### src/rtl/bcd_display_mux_if.sv
// Digit-source / display-pin bundle for bcd_display_mux.
// The master drives the BCD digits, dp requests and load strobe; the slave drives the display pins.
interface bcd_display_mux_if;
   logic [15:0] digits;
   logic [3:0]  dp_in;
   logic        load;
   logic [3:0]  anode;
   logic [6:0]  seg;
   logic        dp;

   modport master (output digits, dp_in, load, input anode, seg, dp);
   modport slave  (input digits, dp_in, load, output anode, seg, dp);
endinterface

### src/rtl/bcd_display_mux.sv
// Snapshots four BCD digits on load and scans them onto a 4-digit common-anode display.
// Optional feature macro: LEADING_ZERO_BLANK_EN (blanks leading zeros on digits 3..1).
module bcd_display_mux #(
   parameter int unsigned REFRESH_DIV = 50000
) (
   input  logic            clk,
   input  logic            reset,
   bcd_display_mux_if.slave bus
);
   localparam int unsigned PW = (REFRESH_DIV > 1) ? $clog2(REFRESH_DIV) : 1;

   logic [3:0][3:0] snap_q, snap_d;
   logic [3:0]      dps_q, dps_d;
   logic [PW-1:0]   presc_q, presc_d;
   logic [1:0]      idx_q, idx_d;
   logic [3:0]      anode_q, anode_d;
   logic [6:0]      seg_q, seg_d;
   logic            dp_q, dp_d;
   logic [3:0]      cur_digit;
   logic            blank;

   function automatic logic [6:0] seg_decode(input logic [3:0] d);
      case (d)
         4'd0:    seg_decode = 7'b1000000;
         4'd1:    seg_decode = 7'b1111001;
         4'd2:    seg_decode = 7'b0100100;
         4'd3:    seg_decode = 7'b0110000;
         4'd4:    seg_decode = 7'b0011001;
         4'd5:    seg_decode = 7'b0010010;
         4'd6:    seg_decode = 7'b0000010;
         4'd7:    seg_decode = 7'b1111000;
         4'd8:    seg_decode = 7'b0000000;
         4'd9:    seg_decode = 7'b0010000;
         default: seg_decode = 7'b0111111;
      endcase
   endfunction

`ifdef LEADING_ZERO_BLANK_EN
   // blank_mask[i]: digit i and every more-significant digit are zero; digit0 never blanks
   logic [3:0] blank_mask;
   always_comb begin
      blank_mask[3] = (snap_q[3] == 4'd0);
      blank_mask[2] = blank_mask[3] && (snap_q[2] == 4'd0);
      blank_mask[1] = blank_mask[2] && (snap_q[1] == 4'd0);
      blank_mask[0] = 1'b0;
      blank         = blank_mask[idx_q];
   end
`else
   assign blank = 1'b0;
`endif

   always_comb begin
      snap_d    = bus.load ? bus.digits : snap_q;
      dps_d     = bus.load ? bus.dp_in  : dps_q;
      presc_d   = presc_q + PW'(1);
      idx_d     = idx_q;
      if (presc_q == PW'(REFRESH_DIV - 1)) begin
         presc_d = '0;
         idx_d   = idx_q + 2'd1;
      end
      // Outputs come only from registered state, so a load never tears a lit digit
      cur_digit = snap_q[idx_q];
      anode_d   = ~(4'b0001 << idx_q);
      seg_d     = blank ? 7'b1111111 : seg_decode(cur_digit);
      dp_d      = ~dps_q[idx_q];
   end

   always_ff @(posedge clk) begin
      if (reset) begin
         snap_q  <= '0;
         dps_q   <= '0;
         presc_q <= '0;
         idx_q   <= '0;
         anode_q <= 4'b1110;
         seg_q   <= 7'b1000000;
         dp_q    <= 1'b1;
      end else begin
         snap_q  <= snap_d;
         dps_q   <= dps_d;
         presc_q <= presc_d;
         idx_q   <= idx_d;
         anode_q <= anode_d;
         seg_q   <= seg_d;
         dp_q    <= dp_d;
      end
   end

   assign bus.anode = anode_q;
   assign bus.seg   = seg_q;
   assign bus.dp    = dp_q;
endmodule

### src/flat_wrapper.sv
// flat-port wrapper written by rule: the top's interface ports become plain ports
module bcd_display_mux_flat 
#(
   parameter int unsigned REFRESH_DIV = 50000
)
  (clk, reset, bus_digits, bus_dp_in, bus_load, bus_anode, bus_seg, bus_dp);
  bcd_display_mux_if bus_i ();
  input  logic clk;
  input  logic reset;
  input wire logic [$bits(bus_i.digits)-1:0] bus_digits;
  input wire logic [$bits(bus_i.dp_in)-1:0] bus_dp_in;
  input wire logic [$bits(bus_i.load)-1:0] bus_load;
  output wire logic [$bits(bus_i.anode)-1:0] bus_anode;
  output wire logic [$bits(bus_i.seg)-1:0] bus_seg;
  output wire logic [$bits(bus_i.dp)-1:0] bus_dp;
  assign bus_i.digits = bus_digits;
  assign bus_i.dp_in = bus_dp_in;
  assign bus_i.load = bus_load;
  assign bus_anode = bus_i.anode;
  assign bus_seg = bus_i.seg;
  assign bus_dp = bus_i.dp;
  bcd_display_mux #(.REFRESH_DIV(REFRESH_DIV)) u_core (.clk(clk), .reset(reset), .bus(bus_i));
endmodule
### config.mk
export PLATFORM = ihp-sg13g2
export DESIGN_NAME = bcd_display_mux_flat
export DESIGN_NICKNAME = d
export VERILOG_FILES = /design/src/rtl/bcd_display_mux_if.sv /design/src/rtl/bcd_display_mux.sv /design/src/flat_wrapper.sv
export SDC_FILE = /design/constraint.sdc
export NUM_CORES = 1
export LEC_CHECK = 0
export ABC_AREA = 1
export BUFFER_PORTS_ARGS = -buffer_cell sg13g2_buf_2
export CAP_MARGIN = 30
export CORE_MARGIN = 24
export CORE_UTILIZATION = 45
export CTS_BUF_LIST = sg13g2_buf_8 sg13g2_buf_16
export CTS_CLUSTER_DIAMETER = 60
export DETAILED_ROUTE_END_ITERATION = 16
export GPL_TIMING_DRIVEN = 0
export PLACE_DENSITY_LB_ADDON = 0.12
export SETUP_SLACK_MARGIN = 0.1
export SLEW_MARGIN = 20
export SYNTH_ARGS = -nofsm -noshare
export SYNTH_HDL_FRONTEND = slang
export SYNTH_SLANG_ARGS = --single-unit
### constraint.sdc
create_clock -name clk -period 1.8 [get_ports clk]
set_input_delay 0.18 -clock clk [delete_from_list [all_inputs] [get_ports clk]]
set_output_delay 0.18 -clock clk [all_outputs]
set_load 0.01 [all_outputs]
==> results.md, run 1 <==
* Critical path, cell by cell: nand2_2 -> nor3_2 -> nand4_1 -> buf_2 -> nor3_2 -> nand4_1 -> nor3_2 -> nand2_2 -> nand2b_2 -> nor2b_2
* Critical-path maximum fanout at 4
* Cell Pwr Density at 456 nW/µm²
* Sequential area share after synthesis at 59.9%
* DRC Markers at 0
* Metal2 Use GR at approximately an eighth
* Sum of negative setup slack at 0 ns
* First-pass GRT wire length at roughly 11000 µm
* Final hold vios at 0
* Worst-Skew Late Latency at between 0.15 and 0.2 ns
* Total track usage at under 10%
* Final setup vio count at 0
* Post-Synthesis Cells at 249
* Crit-path slowest cell: nand4_1
* Tap Cells at 0
* WP data arrival at approximately 1.6 ns
* Pwr Total at 2.33 mW
* Die Ht at 143 µm
* Top cell by count, worst path: nor3_2
* Busiest grt layer: Metal2
* Multiplexer share of the synthesized area at 0%
* DR vias at 1819
* Congestion Overflow GR at 0
* WS Path Type: reg2reg
* Number of buffers created by CTS at 9
* CP Launch Type: register
* Max Clock Freq at 637 MHz
* Max-fanout violation count at 0
* Slowest stage delay, CP at ~0.24 ns
* CTS H-tree depth at 3
* Root buf cell: buf_8
* Share of cells above drive strength 1 at ~14%
* Clk sinks at 50
* Max-slew violations at 0
* Storage element area at ~2400 µm²
* Post-Synthesis Cell Area at slightly above 4000 µm²
* Per-cell routed wire length at 19.3 µm
* Worst-Margin Slew at 0.348 ns
* Period utilization at between 80% and 90%
* Max cap viols at 0
* Metal3 Usage GRT at 8.16%
* # resized after CTS at 0
* Die width at 143 µm
* Vias in the first global route at roughly 1900
* Compound-Gate Fraction of Synth Area at between 10 and 15%
* Nets at 382
* CTS Hold Bufs at 0
* Min Clock Period, post-route at 1.57 ns
* Most frequent cells in the layout: 50 x inv_1, 50 x dfrbpq_1, 50 x tiehi, 34 x buf_2
* Mean Syn Cell Area at 16.4 µm²
* Row count at 24
* Ys Warns at 1
* Clock Path Buffers at 2
* Peak VDD IR at 4.21 mV
* Starting Density at between 40% and 50%
* PortBufs at 33
* DRT iter0 DRCs at 73
* Largest net degree at the start of global routing at 9
* Largest family of logic cells by synthesized area: simple AND/OR/NAND/NOR gates
* Library cells used by synthesis at 25
* Final Skew at between 0.002 and 0.003 ns
* Antenna violations before repair at 0
* Critical path capture point type: register
* Hold WC Path Type: in2reg
* Leak at 239 nW
* CP Data Required Time at ~1.9 ns
* First-pass detailed-route iteration total at 4
* Fillcell total at 484
* Metal4 Resource Use GR at 0%
* Core ar. at 8620 µm²
* Unrepaired setup endpoints after global routing: false
* Die ar. at between 20000 and 25000 µm²
* Yosys reg bits at 50
* Antenna diodes at 0
* Placer Congestion at between 0.4 and 0.5
* Slew headroom at 86.1%
* ANT nets after route at 0
* Drt via density at ~5
* Run status: complete, no violations
* Clk slew on worst S/H paths at 0.03 ns
* Io pins at 35
* Final HPWL DP at 5390 µm
* CTS tree: done
* Xor/xnor share of the synthesized area at 0.710%
* Layout Area Growth over Synthesis at 25.1%
* Post-Route WL at ~7000 µm
* Multi-input gate area at 1340 µm²
* Post-synthesis simple-gate area fraction at 18.0%
-- power by group --
group          switching [mW]  internal (mW)
Clock                   0.276          0.378
Sequential             0.0133           1.55
Combinational          0.0729         0.0468
-- per-layer routing --
metal,up-vias,wire length [µm]
Metal1,1031,-
Metal4,0,59
Metal2,776,3660
Metal3,12,3280
Metal5,-,0
-- path summary, 6_finish.rpt --
path,start,slack (ns),cells past startpoint,end
worst max-delay path,u_core.presc_q[0],0.23,10,u_core.presc_q[15]
worst min-delay path,bus_digits[15],0.17,3,u_core.snap_q[15]
worst min register to register,u_core.presc_q[0],0.29,1,u_core.presc_q[0]
worst max register to register,u_core.presc_q[0],0.23,10,u_core.presc_q[15]
-- sequential cells by signal (all words and copies together), names as in the netlist --
name              flops
u_core.dps_q          4
u_core.bus.seg        7
u_core.idx_q          2
u_core.bus.anode      4
u_core.snap_q        16
u_core.bus.dp         1
u_core.presc_q       16
-- logic make-up (layout without fill, tap and decap cells) --
kind of cell | Yosys count | in the layout
xor+xnor | 2 | 2
flops | 50 | 50
buf+inv | 52 | 117
other cells | 1 | 50
simple gates | 84 | 84
compound gates | 60 | 60
-- synth_stat cells --
| cell type | number | area share [%] |
|---|---|---|
| a21o_1 | 2 | 0.62 |
| a21oi_1 | 27 | 6.0 |
| a221oi_1 | 2 | 0.71 |
| a22oi_1 | 6 | 1.6 |
| and2_1 | 2 | 0.44 |
| and3_1 | 1 | 0.31 |
| buf_1 | 8 | 1.4 |
| dfrbpq_1 | 50 | 60 |
| inv_1 | 44 | 5.9 |
| nand2_1 | 19 | 3.4 |
| nand2_2 | 2 | 0.53 |
| nand2b_1 | 1 | 0.22 |
| nand2b_2 | 1 | 0.35 |
| nand3_1 | 4 | 0.89 |
| nand3b_1 | 1 | 0.31 |
| nand4_1 | 6 | 1.6 |
| nor2_1 | 27 | 4.8 |
| nor2b_1 | 2 | 0.44 |
| nor2b_2 | 1 | 0.31 |
| nor3_1 | 12 | 2.7 |
| nor3_2 | 3 | 1.2 |
| nor4_1 | 2 | 0.53 |
| o21ai_1 | 23 | 5.1 |
| tiehi | 1 | 0.18 |
| xnor2_1 | 2 | 0.71 |
-- critical path, delay by kind of cell (launching register included) --
kind | cells | cell delay, ns
and+or+nand+nor | 9 | 1.14
buffers and inverters | 1 | 0.12
DFF | 1 | 0.20
-- what timing repair did --
item	in CTS	in global routing
setup buffers	0	9
setup endpoints to repair	0	2
endpoints found under the hold margin	0	0
-- area by class of cell --
| cell class | count | share of cell area (%) |
|---|---|---|
| sequential | 50 | 47.9 |
| multi-input combinational | 146 | 26.1 |
| timing repair buffer | 50 | 8.30 |
| tie | 50 | 7.09 |
| inverter | 44 | 4.68 |
| clock buffer | 9 | 4.15 |
| buffer | 8 | 1.13 |
| clock inverter | 6 | 0.638 |
-- stage by stage --
step	hold slack [ns]	instances	instance area [µm²]	worst slack (ns)	utilization [%]
5_1_grt	0.166	363	5120	0.0592	59.3
2_1_floorplan	0.259	298	4450	0.448	-
3_3_place_gp	0.276	331	4750	0.240	55.1
4_1_cts	0.165	354	5050	0.209	58.6
6_report	0.172	363	5120	0.229	59.3
3_5_place_dp	0.278	339	4800	0.208	55.7
(Power assumes the default switching activity.)
==> inputs of run 2 (changes only) <==
Settings changed: REMOVE_ABC_BUFFERS from default to 1.
==> run 2 against run 1 <==
Against the previous run:
- non-clock buffer count down 7
- global-route usage shrank 0.14 points
- sequential power about the same
- total power grew 0.20%
- final area is 0.92% lower
- combinational power about the same
- fmax is 2.0% higher
- worst setup slack better by 0.031 ns
- register-to-register slack better by 0.03 ns
- final cell count decreased by 1.9%
- sequential cell count is the same
- die area stayed put
- highest routed layer unchanged
==> results.md, run 2 (synthesized netlist as in run 1, its figures left out) <==
* PortBufs at 34
* Die ar. at between 20000 and 25000 µm²
* Most frequent cells in the layout: 50 x inv_1, 50 x dfrbpq_1, 50 x tiehi, 36 x buf_2
* Critical path, cell by cell: nand2_2 -> nor3_2 -> nand4_1 -> buf_2 -> nor3_2 -> nand4_1 -> buf_2 -> nor3_2 -> nand2_2 -> nand2b_2 -> nor2b_2
* Clk sinks at 50
* R2R depth at 11
* Min Clock Period, post-route at 1.54 ns
* Max cap viols at 0
* Die Ht at 143 µm
* Top cell by count, worst path: nor3_2
* Sum of negative setup slack at 0 ns
* DRT iter0 DRCs at roughly 150
* Crit-path slowest cell: dfrbpq_1
* Unrepaired setup endpoints after global routing: false
* Per-cell routed wire length at 19.2 µm
* Congestion Overflow GR at 0
* Tap Cells at 0
* Root buf cell: buf_8
* CP Data Required Time at around 1.9 ns
* CTS tree: done
* Critical Path Start: u_core.presc_q[0]
* CTS Hold Bufs at 0
* Slowest stage delay, CP at 0.20 ns
* Clock Path Buffers at 2
* Antenna diodes at 0
* Peak VDD IR at 7.08 mV
* Largest net degree at the start of global routing at 9
* Clk slew on worst S/H paths at about 0.03 ns
* Critical-path maximum fanout at 5
* Run status: complete, no violations
* Final HPWL DP at ~5300 µm
* Vias in the first global route at roughly 1800
* CP Launch Type: register
* CTS H-tree depth at 3
* Share of cells above drive strength 1 at 14.6%
* # resized after CTS at 0
* Worst-Skew Late Latency at 0.18 ns
* Hold WC Path Type: in2reg
* ANT nets after route at 0
* Reg2Reg Capture Point: u_core.presc_q[15]
* Multi-input gate area at 1340 µm²
* R2r startpoint: u_core.presc_q[0]
* WP data arrival at 1.60 ns
* Placer Congestion at 0.467
* Worst hold path depth at 2
* Total track usage at about 4.8%
* Worst-Margin Slew at 0.353 ns
* Max Clock Freq at roughly 650 MHz
* Layout Area Growth over Synthesis at 23.9%
* Number of buffers created by CTS at 9
* Die width at ~140 µm
* Nets at 375
* Cell Pwr Density at 461 nW/µm²
* Critical path capture point type: register
* Final Core Density at 58.8%
* Final hold vios at 0
* Post-CTS setup repair buffer count at 0
* Row count at 24
* Leak at approximately 240 nW
* Max-slew violations at 0
* Post-Route WL at a little under 7000 µm
* First-pass detailed-route iteration total at 4
* Fillcell total at 481
* First-pass GRT wire length at 10600 µm
* Final Skew at 0.00209 ns
* Setup slack, reg-to-reg at 0.26 ns
* Starting Density at a little under half
* Slew headroom at 85.9%
* Antenna violations before repair at 0
* Final setup vio count at 0
* Max-fanout violation count at 0
* Hold Slack at 0.149 ns
* Pwr Total at 2.34 mW
* DR vias at 1767
* CP Capture Point: u_core.presc_q[15]
* Io pins at 35
* DRC Markers at 0
* Period utilization at about 86%
* WS Path Type: reg2reg
* Drt via density at 4.96
* Storage element area at 2450 µm²
* Core ar. at 8620 µm²
## run 2: cell count changes in the layout (fill, tap and decap cells not counted), sizes merged
cell / previous run / this run
buf: 67 / 60
## run 2: stage by stage
stage               setup WS (ns)  area (µm²)  instances
floorplan                   0.447        4390        290
global placement            0.141        4700        324
detailed placement          0.233        4800        338
CTS                         0.224        5040        353
global route                0.107        5070        356
finish                      0.260        5070        356
## run 2: worst max-delay path, delay by kind of cell (launching register included)
kind | cells | cell delay, ns
flops | 1 | 0.20
simple gates | 9 | 1.00
buf+inv | 2 | 0.23
## run 2: worst min-delay path by stage
stage                     slack (ns)           endpoint              start
after floorplan                 0.23  u_core.bus.seg[1]              reset
after global placement          0.28  u_core.presc_q[0]  u_core.presc_q[0]
after detailed placement        0.28  u_core.presc_q[0]  u_core.presc_q[0]
after CTS                       0.14  u_core.bus.seg[4]              reset
after global routing            0.15  u_core.bus.seg[3]              reset
final                           0.15  u_core.bus.seg[4]              reset
## run 2: area by class of cell
type | instances | area share (%)
inverters | 44 | 4.72
tie cells | 50 | 7.16
repair buffers | 51 | 8.59
multi-input cells | 146 | 26.4
flip-flops and latches | 50 | 48.3
clock buffers | 9 | 4.19
clock inverters | 6 | 0.644
## run 2: power breakdown
part           internal, mW  switching [mW]  total, mW
Combinational        0.0467          0.0722      0.119
Sequential             1.55          0.0127       1.56
Clock                 0.378           0.282      0.660
Total                  1.97           0.367       2.34
## run 2: routing by layer
| layer | part of all wire, % | GRT usage, % | wire, µm |
|---|---|---|---|
| Metal2 | 52 | 11.5 | 3580 |
| Metal3 | 46 | 7.89 | 3160 |
| Metal4 | 1.2 | 0 | 80 |
| Metal5 | 0 | 0 | 0 |
==> inputs of run 3 (changes only) <==
Settings changed: CORE_UTILIZATION 45 to 40, GPL_TIMING_DRIVEN 0 to default, PLACE_DENSITY from default to 0.71, PLACE_DENSITY_LB_ADDON 0.12 to default.
==> run 3 against run 2 <==
Against the previous run:
- sequential cell count did not move
- critical endpoint unchanged
- sequential power barely moved
- register-to-register slack barely moved
- combinational power barely moved
- via count rose by 1.6%
- utilization fell by 8.0 points
- wire length fell by 2.9%
==> results.md, run 3 (synthesized netlist as in run 1, its figures left out) <==
* Run status: complete, no violations
* Final instance area at between 5000 and 6000 µm²
* Peak VDD IR at approximately 3.1 mV
* Nets at 370
* Worst-Skew Late Latency at 0.17 ns
* Critical-path maximum fanout at 5
* # placed instances at 334
* Setup WS post-layout at 0.266 ns
* Layout Area Growth over Synthesis at 22.9%
* Per-cell routed wire length at 18.9 µm
* Final Skew at around 0.0028 ns
* Crit-path slowest cell: nand4_1
* Routed Metal2 length at 3590 µm
* Worst-Margin Slew at 0.340 ns
* Starting Density at between 40% and 50%
* WL Metal3 at between 2000 and 3000 µm
* Clock Path Buffers at 2
* WP data arrival at 1.59 ns
* Placer Congestion at approximately 0.50
* Total track usage at 4.30%
* Core ar. at 9910 µm²
* Metal4 WL at between 100 and 150 µm
* Clk slew on worst S/H paths at ~0.030 ns
* Most frequent cells in the layout: 50 x inv_1, 50 x dfrbpq_1, 50 x tiehi, 34 x buf_2
* Post-route insts no fill at 351
* Gate power share at 5.0%
* Max cap viols at 0
* Hold WC Path Type: in2reg
* Final setup vio count at 0
* CTS H-tree depth at 3
* DRC Markers at 0
* Io pins at 35
* Drt via density at slightly above 5
* Row count at 26
* Critical path, cell by cell: nand2_2 -> nor3_2 -> nand4_1 -> nor3_2 -> nand4_1 -> nor3_2 -> nand2_2 -> nand2b_2 -> nor2b_2
* Period utilization at between 80% and 90%
* CTS tree: done
* PortBufs at 34
* Critical path capture point type: register
* Slowest stage delay, CP at 0.23 ns
* Internal power at 1.97 mW
* WS Path Type: reg2reg
* First-pass GRT wire length at 10600 µm
* Sw Share at between 10% and 20%
* Die Ht at 149 µm
* Sequential power share at 67.1%
* Number of buffers created by CTS at 9
* Max-slew violations at 0
* Final HPWL DP at ~5000 µm
* Antenna violations before repair at 0
* Min Clock Period, post-route at 1.53 ns
* Hold Slack at about 0.17 ns
* First-pass detailed-route iteration total at 4
* Leak at 324 nW
* Die ar. at 22200 µm²
* CP Launch Type: register
* Pre-CTS WS at 0.218 ns
* Tap Cells at 0
* Clk sinks at 50
* Vias in the first global route at between 1500 and 2000
* DR vias at 1795
* CP Data Required Time at 1.85 ns
* Antenna diodes at 0
* Placed cell area at 4770 µm²
* Clock Power Share at 27.9%
* Sum of negative setup slack at 0 ns
* Congestion Overflow GR at 0
* DRT iter0 DRCs at 96
* Largest net degree at the start of global routing at 9
* Top cell by count, worst path: nor3_2
* Die width at between 100 and 150 µm
* Final hold vios at 0
* Cell Pwr Density at between 400 and 500 nW/µm²
* Slew headroom at 86.4%
* ANT nets after route at 0
* Share of cells above drive strength 1 at 14.2%
* CTS Hold Bufs at 0
* Post-Route WL at approximately 6600 µm
* Max Clock Freq at about 650 MHz
* Max-fanout violation count at 0
* Unrepaired setup endpoints after global routing: false
* Sw power at 0.355 mW
* Root buf cell: buf_8
[run 3: cell count changes in the layout (fill, tap and decap cells not counted)]
| cell | change |
|---|---|
| buf_1 | -3 |
| buf_2 | -2 |
[run 3: layer usage]
metal	part of all wire, %	up-vias	global-route usage, %
Metal3	44	30	7.01
Metal2	54	758	10.5
Metal4	1.5	0	0.0838
Metal1	-	1007	-
Metal5	0	-	0
[run 3: cell type report]
cell class                 count  area, µm²
tie                           50        363
multi-input combinational    146       1340
inverter                      44        240
fill                         587       4880
timing repair buffer          46        396
clock buffer                   9        212
sequential                    50       2450
clock inverter                 6       32.7
[run 3: what timing repair did]
item                       in CTS  in global routing
gates resized for setup         0                  0
setup endpoints to repair       0                  2
setup buffers                   0                  2
[run 3: power groups by stage]
stage | logic, mW | registers [mW] | clock network (mW)
floorplan | 0.0588 | 1.57 | 0
CTS | 0.116 | 1.56 | 0.672
global placement | 0.113 | 1.57 | 0
finish | 0.116 | 1.56 | 0.649
detailed placement | 0.115 | 1.57 | 0
global route | 0.133 | 1.56 | 0.713
[run 3: metrics by stage]
| step | utilization [%] | total power, mW |
|---|---|---|
| 3_5_place_dp | 48.2 | 1.69 |
| 2_1_floorplan | - | 1.63 |
| 4_1_cts | 50.6 | 2.35 |
| 5_1_grt | 50.8 | 2.41 |
| 3_3_place_gp | 48.2 | 1.68 |
| 6_report | 50.8 | 2.32 |
[run 3: worst paths after layout]
path,startpoint,endpoint,slack (ns),depth (start not counted)
worst min register to register,u_core.presc_q[0],u_core.presc_q[0],0.28,1
worst max register to register,u_core.presc_q[0],u_core.presc_q[15],0.27,9
worst max-delay path,u_core.presc_q[0],u_core.presc_q[15],0.27,9
worst min-delay path,reset,u_core.bus.seg[4],0.17,2
[run 3: worst max-delay path, delay by kind of cell, from the launching register on]
family | cells | cell delay, ns
and+or+nand+nor | 9 | 1.22
DFF | 1 | 0.20
